### src/rtl/uart_tx_serializer.sv
// uart_tx_serializer: drains a TX FIFO one byte at a time and drives an
// asynchronous serial line with 8N1 / 8E1 / 8O1 / 8N2 framing, LSB first.
// The bit period is a fixed integer number of clocks.
//
// FIFO read handshake: the FIFO presents a plain pop port with no valid
// signal. fifo_rd is a one-cycle pop strobe, asserted only while
// fifo_empty was low in IDLE. The popped byte appears on fifo_data in the
// cycle after fifo_rd, and LATCH captures it there. fifo_empty is looked
// at only in IDLE, so the FIFO emptying mid-frame never disturbs a frame.
module uart_tx_serializer #(
   parameter int CLKS_PER_BIT = 16,
   parameter int PARITY_EN    = 0,
   parameter int PARITY_ODD   = 0,
   parameter int STOP_BITS    = 1
) (
   input  logic       clk,
   input  logic       rst,
   input  logic       fifo_empty,
   input  logic [7:0] fifo_data,
   output logic       fifo_rd,
   output logic       tx,
   output logic       busy,
   output logic       done,
   output logic [2:0] o_dbg_state
);

   localparam int CW = (CLKS_PER_BIT > 2) ? $clog2(CLKS_PER_BIT) : 1;
   localparam logic [CW-1:0] BAUD_LAST = CW'(CLKS_PER_BIT - 1);
   localparam logic [2:0]    STOP_LAST = 3'(STOP_BITS - 1);

   typedef enum logic [2:0] {
      S_IDLE   = 3'd0,
      S_READ   = 3'd1,
      S_LATCH  = 3'd2,
      S_START  = 3'd3,
      S_DATA   = 3'd4,
      S_PARITY = 3'd5,
      S_STOP   = 3'd6
   } state_t;

   state_t          r_state;
   state_t          w_next_state;
   logic [CW-1:0]   r_baud_cnt;
   logic [CW-1:0]   w_baud_next;
   logic [2:0]      r_bit_cnt;
   logic [7:0]      r_shift_reg;
   logic            r_parity;
   logic            w_bit_end;
   logic            w_stop_last;

   // Last clock of the current serial bit, and last stop bit of the frame.
   assign w_bit_end   = (r_baud_cnt == BAUD_LAST);
   assign w_stop_last = (r_bit_cnt == STOP_LAST);
   assign w_baud_next = w_bit_end ? '0 : r_baud_cnt + 1'b1;

   assign o_dbg_state = r_state;

   // State register; reset overrides everything else.
   always_ff @(posedge clk) begin
      if (!rst) begin
         r_state <= S_IDLE;
      end else begin
         r_state <= w_next_state;
      end
   end

   // Next-state decode; every serial state leaves only on a bit boundary.
   always_comb begin
      w_next_state = r_state;
      case (r_state)
         S_IDLE: begin
            if (!fifo_empty) begin
               w_next_state = S_READ;
            end
         end
         S_READ:  w_next_state = S_LATCH;
         S_LATCH: w_next_state = S_START;
         S_START: begin
            if (w_bit_end) begin
               w_next_state = S_DATA;
            end
         end
         S_DATA: begin
            if (w_bit_end && (r_bit_cnt == 3'd7)) begin
               w_next_state = (PARITY_EN != 0) ? S_PARITY : S_STOP;
            end
         end
         S_PARITY: begin
            if (w_bit_end) begin
               w_next_state = S_STOP;
            end
         end
         S_STOP: begin
            if (w_bit_end && w_stop_last) begin
               w_next_state = S_IDLE;
            end
         end
         default: w_next_state = S_IDLE;
      endcase
   end

   // Outputs decoded purely from registered state so they cannot glitch.
   always_comb begin
      fifo_rd = 1'b0;
      tx      = 1'b1;
      busy    = (r_state != S_IDLE);
      done    = 1'b0;
      case (r_state)
         S_READ:   fifo_rd = 1'b1;
         S_START:  tx      = 1'b0;
         S_DATA:   tx      = r_shift_reg[0];
         S_PARITY: tx      = r_parity;
         S_STOP:   done    = w_bit_end && w_stop_last;
         default: begin
            tx = 1'b1;
         end
      endcase
   end

   // Datapath: byte capture, parity, baud and bit counters, shifter.
   always_ff @(posedge clk) begin
      if (!rst) begin
         r_baud_cnt  <= '0;
         r_bit_cnt   <= '0;
         r_shift_reg <= '0;
         r_parity    <= 1'b0;
      end else begin
         case (r_state)
            S_LATCH: begin
               r_shift_reg <= fifo_data;
               r_parity    <= (^fifo_data) ^ (PARITY_ODD != 0);
               r_baud_cnt  <= '0;
               r_bit_cnt   <= '0;
            end
            S_START, S_PARITY: begin
               r_baud_cnt <= w_baud_next;
            end
            S_DATA: begin
               r_baud_cnt <= w_baud_next;
               if (w_bit_end) begin
                  // 3-bit counter wraps 7 -> 0, leaving it ready to count stop bits.
                  r_shift_reg <= {1'b0, r_shift_reg[7:1]};
                  r_bit_cnt   <= r_bit_cnt + 3'd1;
               end
            end
            S_STOP: begin
               r_baud_cnt <= w_baud_next;
               if (w_bit_end) begin
                  r_bit_cnt <= w_stop_last ? 3'd0 : r_bit_cnt + 3'd1;
               end
            end
            default: begin
               r_baud_cnt <= '0;
               r_bit_cnt  <= '0;
            end
         endcase
      end
   end

endmodule

### config.mk
export PLATFORM = asap7
export DESIGN_NAME = uart_tx_serializer
export DESIGN_NICKNAME = d
export VERILOG_FILES = /design/src/rtl/uart_tx_serializer.sv
export SDC_FILE = /design/constraint.sdc
export NUM_CORES = 1
export LEC_CHECK = 0
export BUFFER_PORTS_ARGS = -buffer_cell BUFx2_ASAP7_75t_R
export CORE_ASPECT_RATIO = 0.6
export CORE_MARGIN = 1
export CORE_UTILIZATION = 61
export CORNER = BC
export DETAILED_ROUTE_END_ITERATION = 12
export PLACE_DENSITY = 0.82
export SLEW_MARGIN = 20
export SYNTH_ARGS = -nofsm -noshare
export SYNTH_HDL_FRONTEND = slang
export SYNTH_SLANG_ARGS = --single-unit
export TNS_END_PERCENT = 20
### constraint.sdc
# times in ps, capacitances in fF
create_clock -name clk -period 445 [get_ports clk]
set_clock_uncertainty 10 [all_clocks]
set_input_delay 0 -clock clk [delete_from_list [all_inputs] [get_ports clk]]
set_output_delay 0 -clock clk [all_outputs]
set_load 1 [all_outputs]
==> results of run 1 <==
==> per-layer routing <==
metal,vias up,GRT usage
M7,-,0
M6,0,0
M5,0,0.0192
M4,14,0.0298
M3,68,0.138
M2,652,0.162
M1,507,-
==> report_power, final <==
group / leakage [uW] / switching, uW / internal (uW) / total, uW
logic: 0.00879 / 21.5 / 29.9 / 51.5
registers: 0.00311 / 8.44 / 73.4 / 81.8
clock network: 0.000359 / 20.9 / 24.3 / 45.2
==> metrics by stage <==
stage | utilization | hold WS, ps | cell area, sq um | worst slack, ps
floorplan | - | 3.88 | 16.9 | 241
global placement | 0.709 | 19.7 | 18.1 | 223
detailed placement | 0.709 | 19.9 | 18.1 | 219
CTS | 0.761 | 0.800 | 19.4 | 220
global route | 0.761 | 0.360 | 19.4 | 212
finish | 0.761 | 1.03 | 19.4 | 217
==> cells in the final DEF, fill, tap and decap left out, types with 2 or more instances in the layout <==
cell type and instances:
INVx1 7, INVx2 2, OA21x2 5, NAND2x1 11
BUFx2 32, OA211x2 9, OR3x1 6, OAI21x1 2
AND3x1 10, AO21x1 14, XOR2x2 2, OR4x1 2
NOR2x1 9, XNOR2x2 7, AND2x2 9, AOI21x1 2
DFFHQNx1 19
==> cell type report <==
cell class	count	area share
sequential	19	0.285
clock buffer	4	0.0233
inverter	10	0.0293
tap	28	0.0420
timing repair buffer	29	0.109
multi-input combinational	96	0.511
==> worst max-delay path: stages, from the launching register on <==
cell and delay (ps):
DFFHQNx1 52, OR4x2 44, OR3x1 23, AO21x1 45
AO32x1 37, AND2x2 14
==> worst max-delay path by stage <==
stage	startpoint	to	slack, ps	depth (start not counted)
floorplan	r_baud_cnt[0]	r_shift_reg[6]	241	7
CTS	r_baud_cnt[0]	r_shift_reg[7]	220	5
finish	r_baud_cnt[0]	r_shift_reg[7]	217	5
global placement	r_baud_cnt[0]	r_shift_reg[7]	223	5
global route	r_baud_cnt[0]	r_shift_reg[7]	212	5
detailed placement	r_baud_cnt[0]	r_shift_reg[7]	219	5
==> logic make-up after synthesis <==
| logic type | Yosys count | synth area share |
|---|---|---|
| AO/OA/AOI/OAI | 36 | 0.228 |
| XOR/XNOR | 9 | 0.0854 |
| AND/OR/NAND/NOR | 51 | 0.274 |
| buffers and inverters | 17 | 0.0846 |
| flip-flops | 19 | 0.328 |
==> summary.txt, run 1 <==
Synthesis
  – Seq/Total Area, Yosys: 0.328
  – Distinct cell type count after synthesis: 29
  – Top cells by area, synth: DFFHQNx1 33%, AO21x1 7.2%, XNOR2x2 6.6%
  – Top-count cell post-synth: DFFHQNx1
  – Mapped Avg Cell Area: between 0.1 and 0.15 sq um
  – Synth top area share: 0.328
  – Gate Count Post-Synth: about 130
  – Syn_nets: 143
  – Top cells by count, synth: 19 x DFFHQNx1, 14 x AO21x1, 11 x NAND2x1
  – Cell taking the most area after synthesis: DFFHQNx1
  – Mapped Area: about 17 sq um
  – Top FF cell, synth: DFFHQNx1
  – Ys async rst share: 0
  – YS warnings: 1
  – FF+latch count, synth: 19

Floorplan
  – Row cnt: 14
  – Chip Width: roughly 8.8 um
  – Num ports: 18
  – Die height: a little over 6 um
  – Die ar.: 53.4 sq um
  – Core box area: around 26 sq um
  – Initial core utilization: 0.662

STA
  – Setup_tns: 0 ps
  – Worst Max-Slew Pin Slew: 90.2 ps
  – Slew margin rel.: 0.718
  – Max Clk Rate: roughly 4400 MHz
  – RSZ-0062 raised after global routing: no
  – Fin. max-slew vios: 0
  – Final setup violation count: 0
  – Final Hold Vio Count: 0
  – Final Cycle Share: 0.511
  – Final Critical Period: roughly 230 ps

Clock network
  – Resized cells post-CTS: 0
  – Clk pin slew, worst setup/hold paths: roughly 25 ps
  – H-tree levels: 1
  – CTS tree: built
  – Clock sink count: 19
  – Bufs on Longest Clock Path: 2
  – Root Driver: BUFx2
  – Num CTS Buffers: 3
  – Post-CTS Hold Buffers: 12
  – Post-CTS setup buffer count: 0
  – Clk Latency, worst-skew pair: 34 ps

Hold path
  – Hold_sp: fifo_data[2]
  – WHS Endpoint: r_shift_reg[2]
  – Tightest Hold Check Type: primary input to flop
  – Worst hold path stage count: 4

Finish
  – Filler cells: approximately 120
  – Share of layout cells above drive strength 1: 0.443
  – Area Growth Syn to Fin: 14.9%
  – Final nets: 170
  – Multi-input gate area: roughly 10 sq um
  – Storage element area: about 5.5 sq um
  – Number of flip-flops in the largest register: 8
  – Final non-filler cell total: ~190
  – N_diodes: 0

Placed design
  – Cell count after placement: between 150 and 200
  – GPL Wtd Cong: 0.515
  – Port Buf Inserts: 17
  – Hpwl dp: 206 um

Setup path
  – Worst EP required: around 470 ps
  – CP Class: flop to flop
  – Crit Reg-Reg Endpoint: r_shift_reg[7]
  – R2R Setup Slk: approximately 220 ps
  – WP data arrival: approximately 250 ps
  – Maximum fanout along the worst path: 15
  – Reg2reg path depth: 5
  – Worst r2r src: r_baud_cnt[0]
  – Critical path capture point type: flop
  – CP startpoint kind: flop

Power
  – Lkg Pwr: between 0.01 and 0.015 uW
  – Power Total: 178 uW
  – Pwr Density: roughly 9000 nW/um^2
  – Worst vdd ir: approximately 2.3 mV

Drt
  – M3 wire length: 126 um
  – Post-Route WL: 286 um
  – DR vias: around 1200
  – DRT iter0 DRCs: 17
  – Vias per cell: 6.67
  – DRT antenna net count: 0
  – Residual DRC: 0
  – DR pass1 iterations: 2
  – Routed length on M4: between 20 and 30 um
  – Wire length per cell: approximately 1.5 um
  – Wl on M2: around 120 um
  – Uppermost layer routed: M5

Global routing
  – First-pass GRT wire length: roughly 490 um
  – Largest net degree at the start of global routing: 16
  – Global-route usage over all layers: 0.0716
  – Vias in the first global route: 1167
  – GR Overflow Total: 0

Run status
  – Status: completed

Job
  – Max cap viols: 0
(Power assumes the default switching activity.)
==> run 2, diff against run 1 <==
--- a/config.mk
+++ b/config.mk
@@ -8,10 +8,10 @@
 export BUFFER_PORTS_ARGS = -buffer_cell BUFx2_ASAP7_75t_R
 export CORE_ASPECT_RATIO = 0.6
 export CORE_MARGIN = 1
-export CORE_UTILIZATION = 61
+export CORE_UTILIZATION = 57
 export CORNER = BC
 export DETAILED_ROUTE_END_ITERATION = 12
-export PLACE_DENSITY = 0.82
+export PLACE_DENSITY = 0.78
 export SLEW_MARGIN = 20
 export SYNTH_ARGS = -nofsm -noshare
 export SYNTH_HDL_FRONTEND = slang
==> constraint.sdc (replaced) <==
# times in ps, capacitances in fF
create_clock -name clk -period 230 [get_ports clk]
set_clock_uncertainty 10 [all_clocks]
set_input_delay 0 -clock clk [delete_from_list [all_inputs] [get_ports clk]]
set_output_delay 0 -clock clk [all_outputs]
set_load 1 [all_outputs]
==> summary.txt, run 2 (synthesized netlist as in run 1, its figures left out) <==
Floorplan
  – Initial core utilization: 0.599 (-0.0633)
  – Num ports: 18 (unchanged)
  – Chip Width: 9.03 um (+2.7%)
  – Die height: 6.22 um (+2.3%)
  – Core box area: 28.2 sq um (+11%)
  – Die ar.: 56.1 sq um (+5.1%)
  – Row cnt: 15 (+1)

Setup path
  – Maximum fanout along the worst path: 15 (unchanged)
  – CP startpoint kind: flop
  – Worst EP required: 255 ps (-215 ps)
  – Worst r2r src: r_baud_cnt[1]
  – WP data arrival: 232 ps (-21 ps)
  – Critical path capture point type: flop
  – CP Class: flop to flop
  – CP startpoint: r_baud_cnt[1]

Finish
  – Commonest cells after routing, fill and taps aside: 33 x BUFx2, 19 x DFFHQNx1, 14 x AO21x1, 11 x NAND2x1, 10 x AND3x1
  – Number of flip-flops in the largest register: 8 (unchanged)
  – Share of layout cells above drive strength 1: 0.457 (+0.0138)
  – Area Growth Syn to Fin: 16.4%
  – Final nets: 174 (+2.4%)
  – Final core utilization: 0.697 (-0.0640)
  – Most common cell after layout, fill and taps aside: BUFx2
  – N_diodes: 0 (unchanged)

STA
  – Setup_tns: 0 ps (unchanged)
  – Final Critical Period: 207 ps (-20.5 ps)
  – Fin. max-slew vios: 0 (unchanged)
  – Max Clk Rate: 4830 MHz (+9.9%)
  – RSZ-0062 raised after global routing: no
  – Final Cycle Share: 0.900 (+0.389)
  – Final Hold Vio Count: 0 (unchanged)
  – Worst Max-Slew Pin Slew: 88.4 ps (-1.79 ps)
  – Slew margin rel.: 0.724 (+0.00560)
  – Final setup violation count: 0 (unchanged)

Drt
  – DRT iter0 DRCs: 22 (+5)
  – DR pass1 iterations: 3 (+1)
  – Routed length on M4: 30 um (+11%)
  – Wire length per cell: 1.55 um (+0.60%)
  – Residual DRC: 0 (unchanged)
  – Post-Route WL: 297 um (+3.8%)
  – Vias per cell: 6.60 (-1.0%)
  – DR vias: 1268 (+2.2%)
  – Wl on M2: 121 um (+0.83%)
  – DRT antenna net count: 0 (unchanged)
  – M3 wire length: 132 um (+4.8%)

Hold path
  – Tightest Hold Check Type: primary input to flop
  – Hold_sp: fifo_data[5]

Power
  – Worst vdd ir: 3.41 mV (+50%)
  – Pwr Density: 16500 nW/um^2 (+79%)
  – Power Total: 324 uW (+82%)
  – Lkg Pwr: 0.0126 uW (+2.4%)

Global routing
  – GR Util M4: 0.0285 (-0.00131)
  – Global-route usage over all layers: 0.0711 (-0.000483)
  – GR Overflow Total: 0 (unchanged)
  – Top Usage Layer GRT: M2
  – Largest net degree at the start of global routing: 16 (unchanged)
  – First-pass GRT wire length: 487 um (-1.0%)
  – M3 Track Usage GR: 0.129 (-0.00821)
  – Vias in the first global route: 1158 (-0.77%)
  – GR Util M2: 0.165 (+0.00322)

Clock network
  – Clk Latency, worst-skew pair: 34 ps (about the same)
  – Num CTS Buffers: 3 (unchanged)
  – Clk pin slew, worst setup/hold paths: 24 ps (about the same)
  – Root Driver: BUFx2
  – H-tree levels: 1 (unchanged)
  – CTS tree: built
  – Clock sink count: 19 (unchanged)
  – Bufs on Longest Clock Path: 2 (unchanged)

Placed design
  – Port Buf Inserts: 17 (unchanged)
  – Hpwl dp: 216 um (+4.8%)
  – GPL Wtd Cong: 0.498 (-3.2%)

Run status
  – Status: completed

Job
  – Max cap viols: 0 (unchanged)
run 2: cell count changes in the layout (fill, tap and decap cells not counted):
cell,change
BUFx3,+4
BUFx12,-1
BUFx2,+1
run 2: cell type report:
class	count	area, sq um
Fill cell	165	8.54
Inverter	10	0.569
Tap cell	30	0.875
Clock buffer	4	0.292
Sequential cell	19	5.54
Timing Repair Buffer	33	2.46
Multi-Input combinational cell	96	9.93
run 2: routing by layer:
layer / vias up / part of all wire
M2: 660 / 0.41
M1: 515 / -
M4: 16 / 0.10
M3: 77 / 0.44
M7: - / 0
M5: 0 / 0.040
M6: 0 / 0
run 2: report_power, final:
group	switching [uW]	internal, uW
Sequential	13.1	142
Clock	39.0	23.3
Combinational	46.1	60.8
run 2: worst max-delay path, stage by stage, from the launching register on:
cell      delay (ps)
DFFHQNx1          49
OR4x2             43
OR3x1             23
AO21x1            15
BUFx3             23
AO32x1            28
AND2x2            14
run 2: repair_timing:
item,CTS,global route
hold buffers,12,0
setup buffers,0,0
resized for setup,0,0
endpoints found under the hold margin,19,0
run 2: final timing paths:
kind,to,slack [ps],cells past startpoint
setup reg to reg,r_shift_reg[7],23,6
hold / removal,r_shift_reg[5],1,4
setup / recovery,r_shift_reg[7],23,6
hold reg to reg,r_baud_cnt[3],36,2
run 2: metrics by stage:
stage                     setup WS (ps)  cell area (sq um)  cells  hold WS (ps)
final                              23.0               19.7    192          1.20
after CTS                          25.3               19.7    192         0.161
after global routing               18.9               19.7    192         0.414
after global placement             27.1               18.5    176          20.3
after detailed placement           22.5               18.5    176          20.4
after floorplan                    25.5               16.9    132          3.88
==> run 3, diff against run 2 <==
--- a/config.mk
+++ b/config.mk
@@ -5,13 +5,14 @@
 export SDC_FILE = /design/constraint.sdc
 export NUM_CORES = 1
 export LEC_CHECK = 0
+export ABC_AREA = 1
 export BUFFER_PORTS_ARGS = -buffer_cell BUFx2_ASAP7_75t_R
 export CORE_ASPECT_RATIO = 0.6
 export CORE_MARGIN = 1
 export CORE_UTILIZATION = 57
 export CORNER = BC
 export DETAILED_ROUTE_END_ITERATION = 12
-export PLACE_DENSITY = 0.78
+export PLACE_DENSITY = 0.77
 export SLEW_MARGIN = 20
 export SYNTH_ARGS = -nofsm -noshare
 export SYNTH_HDL_FRONTEND = slang
==> summary.txt, run 3 <==
STA
  – Setup_tns: 0 ps (unchanged)
  – Final setup violation count: 0 (unchanged)
  – Slew margin rel.: 0.798 (+0.0744)
  – Fin. max-slew vios: 0 (unchanged)
  – RSZ-0062 raised after global routing: no
  – Max Clk Rate: 4510 MHz (-6.7%)
  – Final Cycle Share: 0.964 (+0.0644)
  – Final Hold Vio Count: 0 (unchanged)
  – Final Critical Period: 222 ps (+14.8 ps)
  – Worst Max-Slew Pin Slew: 64.6 ps (-23.8 ps)

Finish
  – Commonest cells after routing, fill and taps aside: 44 x BUFx2, 20 x NAND2x1, 19 x DFFHQNx1, 16 x NOR2x1, 15 x OAI21x1
  – Number of flip-flops in the largest register: 8 (unchanged)
  – N_diodes: 0 (unchanged)
  – Most common cell after layout, fill and taps aside: BUFx2
  – Storage element area: 5.54 sq um (unchanged)
  – Filler cells: 153 (-7.3%)
  – Area Growth Syn to Fin: 17.5%
  – Final nets: 195 (+12%)
  – Multi-input gate area: 11.0 sq um (+11%)
  – Share of layout cells above drive strength 1: 0.432 (-0.0251)
  – Final core utilization: 0.731 (+0.0342)

Placed design
  – Port Buf Inserts: 17 (unchanged)
  – GPL Wtd Cong: 0.513 (+3.1%)
  – Hpwl dp: 238 um (+10%)

Synthesis
  – Distinct cell type count after synthesis: 25 (-14%)
  – Cell taking the most area after synthesis: DFFHQNx1
  – Synth top area share: 0.302 (-0.0263)
  – FF+latch count, synth: 19 (unchanged)
  – Top FF cell, synth: DFFHQNx1
  – YS warnings: 1 (unchanged)
  – Top cells by count, synth: 20 x NAND2x1, 19 x DFFHQNx1, 16 x NOR2x1
  – Top-count cell post-synth: NAND2x1
  – Mapped Avg Cell Area: 0.127 sq um (-1.0%)
  – Syn_nets: 156 (+9.1%)
  – Mapped Area: 18.4 sq um (+8.7%)
  – Top cells by area, synth: DFFHQNx1 30%, NAND2x1 9.5%, OAI21x1 9.5%
  – Ys async rst share: 0 (unchanged)
  – Seq/Total Area, Yosys: 0.302 (-0.0263)
  – Gate Count Post-Synth: 145 (+9.8%)

Run status
  – Status: completed

Hold path
  – Worst hold path stage count: 6 (+2)
  – Tightest Hold Check Type: primary input to flop

Global routing
  – First-pass GRT wire length: 551 um (+13%)
  – Top Usage Layer GRT: M2
  – GR Overflow Total: 0 (unchanged)
  – GR Util M4: 0.0254 (-0.00317)
  – Global-route usage over all layers: 0.0729 (+0.00181)
  – GR Util M2: 0.173 (+0.00764)
  – M3 Track Usage GR: 0.134 (+0.00487)
  – Largest net degree at the start of global routing: 16 (unchanged)
  – Vias in the first global route: 1211 (+4.6%)

Clock network
  – CTS tree: built
  – Root Driver: BUFx2
  – Resized cells post-CTS: 0 (unchanged)
  – H-tree levels: 1 (unchanged)
  – Clk pin slew, worst setup/hold paths: 23 ps (about the same)
  – Clk Latency, worst-skew pair: 34 ps (about the same)
  – Num CTS Buffers: 3 (unchanged)
  – Clock sink count: 19 (unchanged)
  – Post-CTS setup buffer count: 0 (unchanged)
  – Bufs on Longest Clock Path: 2 (unchanged)

Floorplan
  – Chip Width: 9.33 um (+3.3%)
  – Core box area: 29.5 sq um (+4.7%)
  – Die height: 6.40 um (+2.9%)
  – Num ports: 18 (unchanged)
  – Row cnt: 15 (unchanged)
  – Die ar.: 59.7 sq um (+6.3%)
  – Initial core utilization: 0.622 (+0.0233)

Drt
  – DR vias: 1286 (+1.4%)
  – DRT antenna net count: 0 (unchanged)
  – Post-Route WL: 323 um (+8.8%)
  – DRT iter0 DRCs: 28 (+27%)
  – Wire length per cell: 1.52 um (-2.0%)
  – Vias per cell: 6.04 (-8.6%)
  – DR pass1 iterations: 4 (+1)
  – Residual DRC: 0 (unchanged)

Setup path
  – WP data arrival: 212 ps (-20 ps)
  – Maximum fanout along the worst path: 15 (unchanged)
  – CP startpoint kind: flop
  – CP Class: flop to output pin
  – Critical path capture point type: output pin
  – Reg2reg path depth: 7 (+1)
  – Worst EP required: 220 ps (-35 ps)

Job
  – Max cap viols: 0 (unchanged)

Power
  – Worst vdd ir: 6.07 mV (+78%)
  – Power Total: 664 uW (+100%)
  – Lkg Pwr: 0.0133 uW (+5.9%)
  – Pwr Density: 30700 nW/um^2 (+87%)
-- run 3: cells by family (layout without fill, tap and decap cells) --
logic type | after synthesis | count (layout) | synth area share
buffers and inverters | 24 | 62 | 0.100
AOI/OAI and AO/OA | 44 | 44 | 0.267
xor gates and xnor gates | 10 | 10 | 0.0873
and+or+nand+nor | 48 | 48 | 0.244
DFF | 19 | 19 | 0.302
-- run 3: repair_timing --
item / 4_1_cts / 5_1_grt
hold buffers: 23 / 0
hold endpoints to repair: 14 / 0
endpoints found under the setup margin: 0 / 0
-- run 3: final timing paths --
| check | start | to | slack, ps |
|---|---|---|---|
| setup / recovery | o_dbg_state[1] | tx | 8 |
| hold / removal | fifo_empty | o_dbg_state[1] | 8 |
| setup reg to reg | o_dbg_state[2] | r_shift_reg[7] | 18 |
| hold reg to reg | r_bit_cnt[1] | r_bit_cnt[1] | 35 |
-- run 3: area by class of cell --
cell class | count | share of cell area
clock buffers | 4 | 0.0135
inverters | 16 | 0.0371
multi-input cells | 102 | 0.509
flip-flops and latches | 19 | 0.257
well taps | 30 | 0.0405
repair buffers | 42 | 0.143
-- run 3: metrics by stage --
stage / cells / hold slack [ps] / cell area (sq um) / worst slack [ps]
after floorplan: 145 / -7.22 / 18.4 / 49.2
after global placement: 186 / 9.29 / 19.6 / 32.2
after detailed placement: 186 / 8.74 / 19.6 / 32.7
after CTS: 213 / 7.34 / 21.6 / 6.76
after global routing: 213 / 8.12 / 21.6 / 0.529
final: 213 / 8.16 / 21.6 / 8.17
-- run 3: power by group --
| group | switching (uW) | internal (uW) | total (uW) |
|---|---|---|---|
| sequential | 51.5 | 189 | 241 |
| combinational | 203 | 157 | 361 |
| clock | 39.1 | 23.3 | 62.4 |
-- run 3: critical path, stage by stage, from the launching register on --
cell      delay, ps
DFFHQNx1         63
NAND2x2          21
NOR2x2           14
INVx4             9
BUFx3            27
OA21x2           23
NAND2x1           6
BUFx2            14
-- run 3: per-layer routing --
metal,up-vias,share of wire,routed length (um)
M1,538,-,-
M2,664,0.42,135
M3,68,0.44,143
M4,16,0.096,31
M5,0,0.040,13
M6,0,0,0
M7,-,0,0
